[src/rtl/sprite_mem_pkg.sv]
// Shared types and helpers for the sprite/background pixel memory.
// Holds the fill FSM states, default colours and address-width derivation.
package sprite_mem_pkg;

  typedef enum logic {ST_FILL, ST_READY} mem_state_t;

  localparam logic [7:0] COLOR_TRANSPARENT = 8'h00;
  localparam logic [7:0] COLOR_BLACK       = 8'h00;

  // Never narrower than one bit, so a 2-word memory still has an address port.
  function automatic int addr_w(input int depth);
    return (depth <= 2) ? 1 : $clog2(depth);
  endfunction

endpackage

[src/rtl/sprite_mem_fill_ctrl.sv]
// Fill sequencer: sweeps every word of the pixel memory after reset or a clear
// request, and reports busy while the sweep is in progress.
module sprite_mem_fill_ctrl
  import sprite_mem_pkg::*;
#(
  parameter int DEPTH  = 401,
  parameter int ADDR_W = addr_w(DEPTH)
) (
  input  logic              i_clk,
  input  logic              i_rst_n,
  input  logic              i_clear,
  output logic              o_busy,
  output logic              o_fill_we,
  output logic [ADDR_W-1:0] o_fill_addr
);

  localparam logic [ADDR_W-1:0] LP_LAST = ADDR_W'(DEPTH - 1);

  mem_state_t        r_state;
  mem_state_t        w_state_nxt;
  logic [ADDR_W-1:0] r_cnt;
  logic [ADDR_W-1:0] w_cnt_nxt;

  always_ff @(posedge i_clk or negedge i_rst_n) begin
    if (!i_rst_n) begin
      r_state <= ST_FILL;
      r_cnt   <= '0;
    end else begin
      r_state <= w_state_nxt;
      r_cnt   <= w_cnt_nxt;
    end
  end

  // A clear during the sweep restarts it from word 0 rather than being ignored.
  always_comb begin
    w_state_nxt = r_state;
    w_cnt_nxt   = r_cnt;
    o_busy      = (r_state == ST_FILL);
    o_fill_we   = (r_state == ST_FILL);
    o_fill_addr = r_cnt;
    case (r_state)
      ST_FILL: begin
        if (i_clear) begin
          w_cnt_nxt = '0;
        end else if (r_cnt == LP_LAST) begin
          w_cnt_nxt   = '0;
          w_state_nxt = ST_READY;
        end else begin
          w_cnt_nxt = r_cnt + 1'b1;
        end
      end
      ST_READY: begin
        if (i_clear) begin
          w_cnt_nxt   = '0;
          w_state_nxt = ST_FILL;
        end
      end
      default: begin
        w_cnt_nxt   = '0;
        w_state_nxt = ST_FILL;
      end
    endcase
  end

endmodule

[src/rtl/sprite_pixel_mem.sv]
// Pixel/palette memory of arbitrary depth with a fill sequencer, one registered
// read port (valid-qualified, out-of-range flagged) and one runtime write port.
module sprite_pixel_mem
  import sprite_mem_pkg::*;
#(
  parameter int                DATA_W     = 8,
  parameter int                DEPTH      = 401,
  parameter logic [DATA_W-1:0] FILL_VALUE = '0,
  parameter logic [DATA_W-1:0] OOB_VALUE  = '0,
  localparam int               ADDR_W     = addr_w(DEPTH)
) (
  input  logic              i_clk,
  input  logic              i_rst_n,
  input  logic              i_clear,
  output logic              o_busy,
  input  logic              i_rd_req,
  input  logic [ADDR_W-1:0] i_rd_addr,
  output logic              o_rd_valid,
  output logic [DATA_W-1:0] o_rd_data,
  output logic              o_rd_oob,
  input  logic              i_we,
  input  logic [ADDR_W-1:0] i_wr_addr,
  input  logic [DATA_W-1:0] i_wr_data,
  output logic              o_wr_err
);

  // One extra bit so the bound stays exact even when DEPTH is a power of two.
  localparam logic [ADDR_W:0] LP_DEPTH = (ADDR_W + 1)'(DEPTH);

  logic [DATA_W-1:0] r_mem [DEPTH];

  logic              w_busy;
  logic              w_fill_we;
  logic [ADDR_W-1:0] w_fill_addr;
  logic              w_rd_inrange;
  logic              w_wr_inrange;
  logic              w_wr_ok;
  logic              w_rd_acc;
  logic [DATA_W-1:0] w_rd_word;

  logic              r_rd_valid;
  logic [DATA_W-1:0] r_rd_data;
  logic              r_rd_oob;
  logic              r_wr_err;

  sprite_mem_fill_ctrl #(
    .DEPTH  (DEPTH),
    .ADDR_W (ADDR_W)
  ) u_fill_ctrl (
    .i_clk       (i_clk),
    .i_rst_n     (i_rst_n),
    .i_clear     (i_clear),
    .o_busy      (w_busy),
    .o_fill_we   (w_fill_we),
    .o_fill_addr (w_fill_addr)
  );

  assign w_rd_inrange = ({1'b0, i_rd_addr} < LP_DEPTH);
  assign w_wr_inrange = ({1'b0, i_wr_addr} < LP_DEPTH);
  // A clear on the same edge wins over a runtime write, since the sweep erases it anyway.
  assign w_wr_ok      = i_we && !w_busy && !i_clear && w_wr_inrange;
  assign w_rd_acc     = i_rd_req && !w_busy;

  always_ff @(posedge i_clk) begin
    if (w_fill_we) begin
      r_mem[w_fill_addr] <= FILL_VALUE;
    end else if (w_wr_ok) begin
      r_mem[i_wr_addr] <= i_wr_data;
    end
  end

  // Write-first: a same-edge write to the read address forwards the new data.
  always_comb begin
    w_rd_word = r_mem[i_rd_addr];
    if (!w_rd_inrange) begin
      w_rd_word = OOB_VALUE;
    end else if (w_wr_ok && (i_wr_addr == i_rd_addr)) begin
      w_rd_word = i_wr_data;
    end
  end

  always_ff @(posedge i_clk or negedge i_rst_n) begin
    if (!i_rst_n) begin
      r_rd_valid <= 1'b0;
      r_rd_data  <= '0;
      r_rd_oob   <= 1'b0;
      r_wr_err   <= 1'b0;
    end else begin
      r_rd_valid <= w_rd_acc;
      r_wr_err   <= i_we && !w_wr_ok;
      if (w_rd_acc) begin
        r_rd_data <= w_rd_word;
        r_rd_oob  <= !w_rd_inrange;
      end
    end
  end

  assign o_busy     = w_busy;
  assign o_rd_valid = r_rd_valid;
  assign o_rd_data  = r_rd_data;
  assign o_rd_oob   = r_rd_oob;
  assign o_wr_err   = r_wr_err;

endmodule

[config.mk]
export PLATFORM = ihp-sg13g2
export DESIGN_NAME = sprite_pixel_mem
export DESIGN_NICKNAME = d
export VERILOG_FILES = /design/src/rtl/sprite_mem_pkg.sv /design/src/rtl/sprite_mem_fill_ctrl.sv /design/src/rtl/sprite_pixel_mem.sv
export SDC_FILE = /design/constraint.sdc
export NUM_CORES = 2
export LEC_CHECK = 0
export CAP_MARGIN = 20
export CORE_ASPECT_RATIO = 2
export CORE_MARGIN = 25
export CORE_UTILIZATION = 55
export DETAILED_ROUTE_END_ITERATION = 6
export DONT_BUFFER_PORTS = 1
export PLACE_DENSITY = 0.83
export SYNTH_ARGS = -nofsm -noshare
export SYNTH_HDL_FRONTEND = slang
export SYNTH_HIERARCHICAL = 1
export SYNTH_SLANG_ARGS = --single-unit
[constraint.sdc]
create_clock -name i_clk -period 1.8 [get_ports i_clk]
set_input_delay 0.09 -clock i_clk [delete_from_list [all_inputs] [get_ports i_clk]]
set_output_delay 0.09 -clock i_clk [all_outputs]
set_load 0.02 [all_outputs]
[ihp-sg13g2_excerpts/config.mk]
# From ihp-sg13g2/config.mk (excerpt)
# The design's config.mk overrides what is set with ?=.
export DONT_USE_CELLS += \
sg13g2_lgcp_1 \
sg13g2_sighold \
sg13g2_slgcp_1 \
sg13g2_dfrbp_2
export IO_PLACER_V ?= Metal2
export IO_PLACER_H ?= Metal3
export CORE_MARGIN ?= 17.5
export PLACE_DENSITY ?= 0.65
export MIN_ROUTING_LAYER    ?= Metal2
export MAX_ROUTING_LAYER    ?= Metal5
[ihp-sg13g2_excerpts/tech.lef]
# From ihp-sg13g2/lef/sg13g2_tech.lef (excerpt)
LAYER Metal1
  TYPE ROUTING ;
  DIRECTION HORIZONTAL ;
  PITCH 0.42 ;
  WIDTH 0.16 ;
END Metal1
LAYER Metal2
  TYPE ROUTING ;
  DIRECTION VERTICAL ;
  PITCH 0.48 ;
  WIDTH 0.20 ;
END Metal2
LAYER Metal3
  TYPE ROUTING ;
  DIRECTION HORIZONTAL ;
  PITCH 0.42 ;
  WIDTH 0.20 ;
END Metal3
LAYER Metal4
  TYPE ROUTING ;
  DIRECTION VERTICAL ;
  PITCH 0.48 ;
  WIDTH 0.20 ;
END Metal4
LAYER Metal5
  TYPE ROUTING ;
  DIRECTION HORIZONTAL ;
  PITCH 0.42 ;
  WIDTH 0.20 ;
END Metal5
# From ihp-sg13g2/lef/sg13g2_stdcell.lef (excerpt)
SITE CoreSite
  CLASS CORE ;
  SIZE 0.48 BY 3.78 ;
END CoreSite
[ihp-sg13g2_excerpts/setRC.tcl]
# From ihp-sg13g2/setRC.tcl (excerpt)
# Resistance in kohm and capacitance in pF, per um of wire. Final timing uses extracted values instead.
set_layer_rc -layer Metal2 -resistance 2.53519E-03 -capacitance 1.69121E-04
set_layer_rc -layer Metal3 -resistance 1.54329E-03 -capacitance 1.82832E-04
set_layer_rc -layer Metal4 -resistance 6.31424E-04 -capacitance 1.66454E-04
set_layer_rc -layer Metal5 -resistance 6.84051E-04 -capacitance 8.57431E-05
set_wire_rc -signal -resistance 2.07259E-03 -capacitance 1.73072E-04
set_wire_rc -clock -resistance 2.48603E-03 -capacitance 1.44812E-04
[ihp-sg13g2_excerpts/cells.lib]
/* Parts of the Liberty data used for synthesis and timing (excerpt, values as in the source). It
   holds, for a selection of cell families, the type with the most total area after synthesis. It
   also covers part of the worst setup path after synthesis. Delay tables are given for some arcs of
   that path, cut to the rows and columns near its slews and loads. Of an arc's conditions, only
   those that set its delay on the path are kept. Further tables are examples, with their first few
   index points only. Other cells, attributes and tables are omitted. */
/* ihp-sg13g2/lib/sg13g2_stdcell_typ_1p20V_25C.lib */
library (sg13g2_stdcell_typ_1p20V_25C) {
  delay_model : table_lookup;
  capacitive_load_unit (1,pf);
  leakage_power_unit : "1pW";
  time_unit : "1ns";
  voltage_unit : "1V";
  nom_temperature : 25;
  nom_voltage : 1.2;
  operating_conditions (sg13g2_stdcell_typ_1p20V_25C) {
    process : 1;
    temperature : 25;
    voltage : 1.2;
  }
  lu_table_template (TIMING_DELAY_7x7ds1) {
    variable_1 : input_net_transition;
    variable_2 : total_output_net_capacitance;
  }
  power_lut_template (passive_POWER_7x1ds1) {
    variable_1 : input_transition_time;
  }
  cell (sg13g2_a22oi_1) {
    area : 10.8486;
    cell_leakage_power : 138.865;
    pin (Y) {
      direction : "output";
      function : "!((A1*A2)+(B1*B2))";
    }
    pin (A1) {
      direction : "input";
      capacitance : 0.00310361;
      rise_capacitance : 0.00308057;
      fall_capacitance : 0.00312665;
    }
    pin (A2) {
      direction : "input";
      capacitance : 0.00309569;
      rise_capacitance : 0.00314706;
      fall_capacitance : 0.00304433;
    }
    pin (B1) {
      direction : "input";
      capacitance : 0.00303787;
      rise_capacitance : 0.00317505;
      fall_capacitance : 0.0029007;
    }
    pin (B2) {
      direction : "input";
      capacitance : 0.00301539;
      rise_capacitance : 0.00307879;
      fall_capacitance : 0.002952;
    }
  }
  cell (sg13g2_buf_16) {
    area : 45.36;
    pin (X) {
      direction : "output";
      function : "A";
      timing () {
        related_pin : "A";
        timing_sense : positive_unate;
        timing_type : combinational;
        cell_rise (TIMING_DELAY_7x7ds1) {
          index_1 ("0.0186, 0.0966");
          index_2 ("0.001, 0.3744, 0.624");
          values ( \
            "0.0559696, 0.129942, 0.174003", \
            "0.09361, 0.168776, 0.212744" \
          );
        }
      }
    }
    pin (A) {
      direction : "input";
      capacitance : 0.0170499;
      rise_capacitance : 0.0173358;
      fall_capacitance : 0.016764;
    }
  }
  cell (sg13g2_buf_8) {
    area : 23.5872;
    cell_leakage_power : 692.69;
    pin (X) {
      direction : "output";
      function : "A";
    }
    pin (A) {
      direction : "input";
      capacitance : 0.00856578;
      rise_capacitance : 0.00870885;
      fall_capacitance : 0.00842272;
    }
  }
  cell (sg13g2_dfrbpq_1) {
    area : 48.9888;
    cell_leakage_power : 510.516;
    pin (Q) {
      direction : "output";
      function : "IQ";
    }
    pin (CLK) {
      direction : "input";
      capacitance : 0.00276968;
      rise_capacitance : 0.00296935;
      fall_capacitance : 0.00253673;
      internal_power () {
        rise_power (passive_POWER_7x1ds1) {
          index_1 ("0.0186, 0.0966, 0.174");
          values ( \
            "0.0110468, 0.0106605, 0.0106869" \
          );
        }
      }
    }
    pin (D) {
      direction : "input";
      capacitance : 0.00141962;
      rise_capacitance : 0.00140953;
      fall_capacitance : 0.00142972;
    }
    pin (RESET_B) {
      direction : "input";
      capacitance : 0.00508666;
      rise_capacitance : 0.00509659;
      fall_capacitance : 0.00507838;
    }
    ff (IQ,IQN) {
      clear : "RESET_B'";
      clocked_on : "CLK";
      next_state : "D";
    }
  }
  cell (sg13g2_mux2_1) {
    area : 18.144;
    cell_leakage_power : 246.339;
    pin (X) {
      direction : "output";
      function : "(!S*A0)+(S*A1)";
      timing () {
        related_pin : "S";
        timing_sense : negative_unate;
        timing_type : combinational;
        when : "(A0 * !A1)";
        cell_rise (TIMING_DELAY_7x7ds1) {
          index_1 ("0.0186, 0.0966");
          index_2 ("0.001, 0.0234");
          values ( \
            "0.115562, 0.184804", \
            "0.148863, 0.218209" \
          );
        }
      }
    }
    pin (A0) {
      direction : "input";
      capacitance : 0.00278055;
      rise_capacitance : 0.00282301;
      fall_capacitance : 0.00273808;
    }
    pin (A1) {
      direction : "input";
      capacitance : 0.00288461;
      rise_capacitance : 0.0029269;
      fall_capacitance : 0.00284232;
    }
    pin (S) {
      direction : "input";
      capacitance : 0.00505031;
      rise_capacitance : 0.00509659;
      fall_capacitance : 0.00500403;
    }
  }
  cell (sg13g2_nor2_2) {
    area : 10.8864;
    pin (Y) {
      direction : "output";
      function : "!(A+B)";
      timing () {
        related_pin : "B";
        timing_sense : negative_unate;
        timing_type : combinational;
        cell_rise (TIMING_DELAY_7x7ds1) {
          index_1 ("0.0186, 0.0966");
          index_2 ("0.001, 0.0234");
          values ( \
            "0.0310609, 0.0993172", \
            "0.0515849, 0.133242" \
          );
        }
      }
    }
    pin (A) {
      direction : "input";
      capacitance : 0.00580332;
      rise_capacitance : 0.0057576;
      fall_capacitance : 0.00584904;
    }
    pin (B) {
      direction : "input";
      capacitance : 0.00560432;
      rise_capacitance : 0.00575112;
      fall_capacitance : 0.00545751;
    }
  }
  cell (sg13g2_or2_1) {
    area : 9.072;
    cell_leakage_power : 114.895;
    pin (X) {
      direction : "output";
      function : "(A+B)";
      timing () {
        related_pin : "B";
        timing_sense : positive_unate;
        timing_type : combinational;
        cell_fall (TIMING_DELAY_7x7ds1) {
          index_1 ("0.0186, 0.0966");
          index_2 ("0.001, 0.0234");
          values ( \
            "0.0860163, 0.150795", \
            "0.117977, 0.183621" \
          );
        }
      }
    }
    pin (A) {
      direction : "input";
      capacitance : 0.00246875;
      rise_capacitance : 0.0024593;
      fall_capacitance : 0.00247819;
    }
    pin (B) {
      direction : "input";
      capacitance : 0.00229712;
      rise_capacitance : 0.00234896;
      fall_capacitance : 0.00224527;
    }
  }
}
== Yosys cells after proc, flatten, opt, wreduce, memory -nomap -nowiden ==
Memory sizes are Yosys's and may differ from the RTL's.
Cells that the tools add are included.
Storage, ports and cells
  memories kept: 1
  RAM bits: 3208
  register bits: 21
  word-level logic and storage cells: 41
Operators by class
  equal/unequal tests: 3
  reduce and logical (&&, ||, !) cells: 10
  add/subtract/negate cells: 1
  order comparisons: 2
  bitwise operators: 1
  mux-type cells: 17
Memories
  r_mem: words 401, bits a word 8, rd ports 1, clocked after memory_dff 0, write ports 1, RTL line sprite_pixel_mem.sv:30  | logic [DATA_W-1:0] r_mem [DEPTH];
Operators by type and width (count)
  2-to-1 mux 9 bit: 4
  2-to-1 mux 8 bit: 3
  less-than comparator 9 bit (second input constant): 2
  one-hot mux 9 bit (2 select lines): 1
  adder 9 x 1 -> 9 bit (second input constant): 1
  equality test 9 bit: 1
  equality test 9 bit (second input constant): 1
  2-to-1 mux 1 bit: 8
  OR reduction 8 bit: 1
  logical AND 1 bit: 6
  zero test 1 bit: 3
  inequality test 2 bit (second input constant): 1
  one-hot mux 1 bit (2 select lines): 1
  NOT 1 bit: 1

== Logic depth before layout (Yosys ltp) ==
  depth after elaboration: 8
  mapped depth: 16

== Hierarchy ==
The synthesis kept the hierarchy.
Modules (own cells, without submodules)
  sprite_pixel_mem: seq. area each 157694.9 um^2, cells each 10119, area an instance 282820.2 um^2, instances 1
  sprite_mem_fill_ctrl: seq. area each 489.9 um^2, cells each 56, area an instance 932.6 um^2, instances 1

== Worst setup path before layout ==
OpenSTA, ideal clock, no wires.
  kind: reg-to-reg
  from: register u_fill_ctrl.r_state
  to: memory r_mem[121][1]
  slack: 0.061 ns
  data arrival time: 1.621 ns
  required time: 1.682 ns
  library setup time: 0.118 ns
  period minus slack after synthesis: 1.739 ns
  stages on the path, launching flop included: 15
  cell sequence: dfrbpq_1 > inv_1 > nor3_2 > o21ai_1 > buf_4 > nor2_2 > buf_8 > buf_16 > mux2_2 > or2_1 > buf_8 > buf_8 > or2_1 > buf_8 > mux2_1
On the way
  cells in the longest elaborated chain, start to end: 8
  elaborated cells on any way between the ends: 11
  classes of those cells: mux: 7; reduce/logical: 4
RTL lines
  start: declaration: RTL line sprite_mem_fill_ctrl.sv:19  | mem_state_t r_state;
  start signal: assignment: RTL line sprite_mem_fill_ctrl.sv:29  | r_state <= w_state_nxt;
  logical AND 1 bit (3 in a row): RTL line sprite_pixel_mem.sv:61  | assign w_wr_ok = i_we && !w_busy && !i_clear && w_wr_inrange;
  2-to-1 mux 1 bit: RTL line sprite_pixel_mem.sv:67  | end else if (w_wr_ok) begin
  2-to-1 mux 1 bit: RTL line sprite_pixel_mem.sv:65  | if (w_fill_we) begin
  2-to-1 mux 1 bit (implied by the code): RTL line sprite_pixel_mem.sv:68  | r_mem[i_wr_addr] <= i_wr_data;
  OR reduction 8 bit (no line)
  2-to-1 mux 8 bit (no line) (tied with other cells)
  end: declaration: RTL line sprite_pixel_mem.sv:30
Several ways; a longest one is shown, not always the timed one.

== Worst setup path after layout ==
  from: input port i_rd_addr[2]
  to: register r_rd_data[0] (netlist: o_rd_data[0])
On the way
  cells in the longest elaborated chain, start to end: 4
  elaborated cells on any way between the ends: 6
  classes of those cells: order compare: 1; eq/ne: 1; mux: 2; reduce/logical: 1; memory: 1
RTL lines
  start: declaration: RTL line sprite_pixel_mem.sv:17  | input logic [ADDR_W-1:0] i_rd_addr,
  parallel branches: the longest is 3 deep, another holds memory read (401 x 8 bit)
  2-to-1 mux 8 bit (*): RTL line sprite_pixel_mem.sv:75  | if (!w_rd_inrange) begin
  end signal: assignment: RTL line sprite_pixel_mem.sv:92  | r_rd_data <= w_rd_word;
  end: declaration: RTL line sprite_pixel_mem.sv:42  | logic [DATA_W-1:0] r_rd_data;
Mark *: on every way between the ends.
A chain may end at the register's enable or synchronous reset.

== Cells and area after synthesis, for the excerpt's cell types ==
Instances and area
  dfrbpq_1: count 3229, area of all instances 158184.8 um^2
  mux2_1: count 3377, area of all instances 61272.3 um^2
  buf_8: count 453, area of all instances 10685.0 um^2
  or2_1: count 422, area of all instances 3828.4 um^2
  a22oi_1: count 223, area of all instances 2419.2 um^2
  buf_16: count 24, area of all instances 1088.6 um^2
  nor2_2: count 2, area of all instances 21.8 um^2
  types not in the excerpt (33): count 2445, area of all instances 46252.7 um^2
  total: count 10175, area of all instances 283752.8 um^2

== Slew, load and delay along the worst setup path after synthesis ==
OpenSTA, ideal clock, no wires.
Launch
  kind: reg-to-reg
  launch clock arrival: 0.0000 ns
Arcs
  dfrbpq_1: pins CLK->Q, transitions rise->rise, slew at the input 0.0000 ns, fanout 9, output load 0.0262 pF, cell delay 0.2204 ns
  inv_1: pins A->Y, transitions rise->fall, slew at the input 0.1145 ns, fanout 6, output load 0.0359 pF, cell delay 0.1571 ns
  nor3_2: pins C->Y, transitions fall->rise, slew at the input 0.1267 ns, fanout 1, output load 0.0033 pF, cell delay 0.0861 ns
  o21ai_1: pins B1->Y, transitions rise->fall, slew at the input 0.0745 ns, fanout 1, output load 0.0036 pF, cell delay 0.0577 ns
  buf_4: pins A->X, transitions fall->fall, slew at the input 0.0434 ns, fanout 7, output load 0.0217 pF, cell delay 0.0888 ns
  nor2_2: pins B->Y, transitions fall->rise, slew at the input 0.0322 ns, fanout 1, output load 0.0087 pF, cell delay 0.0589 ns
  buf_8: pins A->X, transitions rise->rise, slew at the input 0.0558 ns, fanout 9, output load 0.0617 pF, cell delay 0.0978 ns
  buf_16: pins A->X, transitions rise->rise, slew at the input 0.0451 ns, fanout 10, output load 0.0515 pF, cell delay 0.0788 ns
  mux2_2: pins S->X, transitions rise->fall, slew at the input 0.0279 ns, fanout 3, output load 0.0074 pF, cell delay 0.1750 ns
  or2_1: pins A->X, transitions fall->fall, slew at the input 0.0435 ns, fanout 1, output load 0.0084 pF, cell delay 0.1236 ns
  buf_8: pins A->X, transitions fall->fall, slew at the input 0.0437 ns, fanout 7, output load 0.0219 pF, cell delay 0.0824 ns
  buf_8: pins A->X, transitions fall->fall, slew at the input 0.0246 ns, fanout 10, output load 0.0224 pF, cell delay 0.0735 ns
  or2_1: pins B->X, transitions fall->fall, slew at the input 0.0242 ns, fanout 1, output load 0.0084 pF, cell delay 0.1098 ns
  buf_8: pins A->X, transitions fall->fall, slew at the input 0.0436 ns, fanout 8, output load 0.0400 pF, cell delay 0.0888 ns
  mux2_1: pins S->X, transitions fall->rise, slew at the input 0.0312 ns, fanout 1, output load 0.0014 pF, cell delay 0.1222 ns
End of the path
  data arrival time: 1.6209 ns
  required time: 1.6822 ns
  slack: 0.0613 ns

==> results.yml <==
die:
  die_h_um: 1070
  fp-row-count: 268
  tap_cells: 0
  die_w_um: 558
  io_pins: 43
  initial_core_util_pct: 55.2
  die_area_mm2: 0.595
  core_mm2: 0.514
final_layout:
  final_cell_mix: "mux2_1 (3368), dfrbpq_1 (3228), tiehi (3208), buf_8 (811), mux4_1 (774)"
  layout-drive-gt1-share_pct: 15.1
  nNetsFinal: 14992
  fin_util_pct: 67.8
  syn_to_final_growth_pct: 22.8
  layout_commonest_cell: "mux2_1"
  final_cells: 15022
worst_setup_path:
  required_ns: 2.15
  path_buf_inv: 10
  cpMaxStageDelayCell: "a221oi_1"
  rr_worst_depth: 10
  max_stage_delay_ns: 0.41
  crit_path_end_kind: "flop"
  cp_max_fo: 10
  critPathArrivalTime_ns: 3.05
  crit_cells: 17
  path_class: "in -> reg"
  start_kind: "input port"
  cpLargestDelayFamily: "buffers and inverters"
  path_cells: "buf_8, buf_4, buf_4, buf_8, buf_1, buf_1, buf_1, mux4_1, a22oi_1, nand3_1, buf_4, o21ai_1, buf_2, o21ai_1, a221oi_1, buf_2, a22oi_1"
route:
  drt_first_pass_iters: 5
  vias_per_cell: 6.94
  detail_route.wl_per_cell_um: 47.2
  first_iter_violations: 10495
  drc: 0
  vias: 104194
  ant_nets: 0
  wl_um: 709000
placement:
  dp_slack_ns: -3.25
  io_buffers: 0
  dpl.hpwl_um: 521000
  globalplace.congestion: 0.630
  dp_cells: 14348
clock_tree:
  clk_pin_slew_ns: 0.03
  cts_buffers: 477
  cts_num_sinks: 3229
  clock_path_buffers: 4
  clock_latency_ns: 0.49
  htreeDepth: 6
  cts_root_buffer: "buf_16"
  cts_tree: "built"
yosys:
  netlist_instances: 10175
  synth_top_cell_area_share_pct: 55.7
  synth_area_leaders: "dfrbpq_1 (56%), mux2_1 (22%), mux4_1 (10%)"
  synth_largest_area_cell: "dfrbpq_1"
  synth_seq_cells: 3229
  syn_avg_cell_area_um2: 27.9
  yosysWarnings: 4
  syn_area_mm2: 0.284
  yosysSeqAreaShare_pct: 55.7
  yosysUniqueCellTypes: 40
worst_hold_path:
  worstHoldPathCells: 5
  hp-class: "in -> reg"
sta:
  fmax_mhz: 371
  setup_viol: 2954
  drv_fanout: 4
  hold_viol_final: 0
  rsz0062_at_grt: "yes"
  setup_ws_ns: -0.895
  maxSlewHeadroom_pct: 70.9
  post-route-period-util_pct: 150
  drv_slew: 0
  fin_tns_setup_ns: -187.16
  timing.final.crit_period_ns: 2.70
  fin_skew_ns: 0.0242
  worst_pin_slew_ns: 0.729
global_route:
  grt.overflow.total: 0
  grt_use_metal3_pct: 18.6
  grt_first_pass_wirelength_um: 961000
  grt_pass1_vias: 102148
  grtUsagemetal4_pct: 4.09
  antenna_found_initial: 14
  top_usage_layer: "Metal2"
  metal2_usage_pct: 37.5
  grt_start_max_net_pins: 214
  grtUsageTotal_pct: 14.6
flow_run:
  drv_cap: 0
pwr:
  leakage_nw: 13600
  ir_drop_v: 0.00855
  power_mw: 168
  power.density_mw_per_mm2: 481
run_status:
  status: "finished, violations left"
  violations: "max-fanout violations, negative setup slack"
[state kept, by name (all words and copies together) (netlist names)]
name,flops
o_rd_data,8
o_rd_oob,1
o_rd_valid,1
o_wr_err,1
r_mem,3208
u_fill_ctrl/o_fill_addr,9
u_fill_ctrl/r_state,1
[cell usage after synthesis, drive strengths merged]
cell / instances
or3: 7
inv: 24
tiehi: 1
or4: 7
a221oi: 51
xnor2: 8
mux4: 774
or2: 422
o21ai: 136
nand2b: 96
and4: 2
a22oi: 223
mux2: 3387
nor4: 17
nand4: 41
dfrbpq: 3229
xor2: 8
nand3b: 4
a21o: 8
nor3: 36
a21oi: 75
nor2b: 19
and2: 36
nand2: 144
and3: 6
buf: 1251
nor2: 90
nand3: 73
[per-stage QoR]
stage / hold slack, ns / instance area (um^2)
after floorplan: 0.177 / 307000
after global placement: 0.173 / 320000
after detailed placement: 0.175 / 320000
after CTS: 0.00555 / 345000
after global routing: 0.00318 / 348000
final: 0.0955 / 348000
[routing by layer]
layer	wire (um)	up-vias
Metal2	363000	50588
Metal5	4140	-
Metal4	90900	331
Metal3	251000	6145
Metal1	-	47130
[cell families after synthesis]
kind of cell / after synthesis / share of synthesized area (%)
AO/OA/AOI/OAI: 493 / 1.83
XOR/XNOR: 16 / 0.0818
buffers and inverters: 1275 / 7.11
flip-flops: 3229 / 55.7
multiplexers: 4161 / 32.1
other: 1 / 0.00256
AND/OR/NAND/NOR: 1000 / 3.18
[layout make-up]
cell class	instances	area (um^2)
diodes	18	98.0
clock buffers	522	23700
fillers	19678	166000
inverters	24	142
multi-input cells	5670	106000
flip-flops and latches	3229	158000
tie cells	3208	23300
repair buffers	2351	37400
[timing repair]
| action | 4_1_cts | 5_1_grt |
|---|---|---|
| hold endpoints to repair | 1416 | 3 |
| pin swaps | 56 | 105 |
| setup buffers | 25 | 69 |
| endpoints found under the setup margin | 2477 | 3211 |
| hold buffers | 35 | 3 |
| resized for setup | 210 | 272 |
| cloned | 0 | 2 |
[worst min-delay path, stage by stage]
cell	delay (ns)
nand3_1	0.09
nand2b_1	0.05
a21o_2	0.10
buf_8	0.09
o21ai_1	0.06
[final timing paths]
path	start	to	slack, ns
setup / recovery	i_rd_addr[2]	o_rd_data[0]$_DFFE_PN0P_	-0.90
hold / removal	i_rd_addr[4]	o_rd_data[3]$_DFFE_PN0P_	0.1
setup reg to reg	r_mem[311][0]$_DFFE_PP_	o_rd_data[0]$_DFFE_PN0P_	-0.29
hold reg to reg	r_mem[304][5]$_DFFE_PP_	r_mem[304][5]$_DFFE_PP_	0.31
max in group asynchronous	i_rst_n	u_fill_ctrl/o_fill_addr[5]$_DFFE_PN0P_	0.27
min in group asynchronous	i_rst_n	o_rd_data[7]$_DFFE_PN0P_	0.73
[power breakdown]
group | internal [mW] | switching [mW]
logic | 2.89 | 3.02
registers | 97.3 | 0.0521
clock network | 42.0 | 22.2
Power figures use the tool's default switching activity.
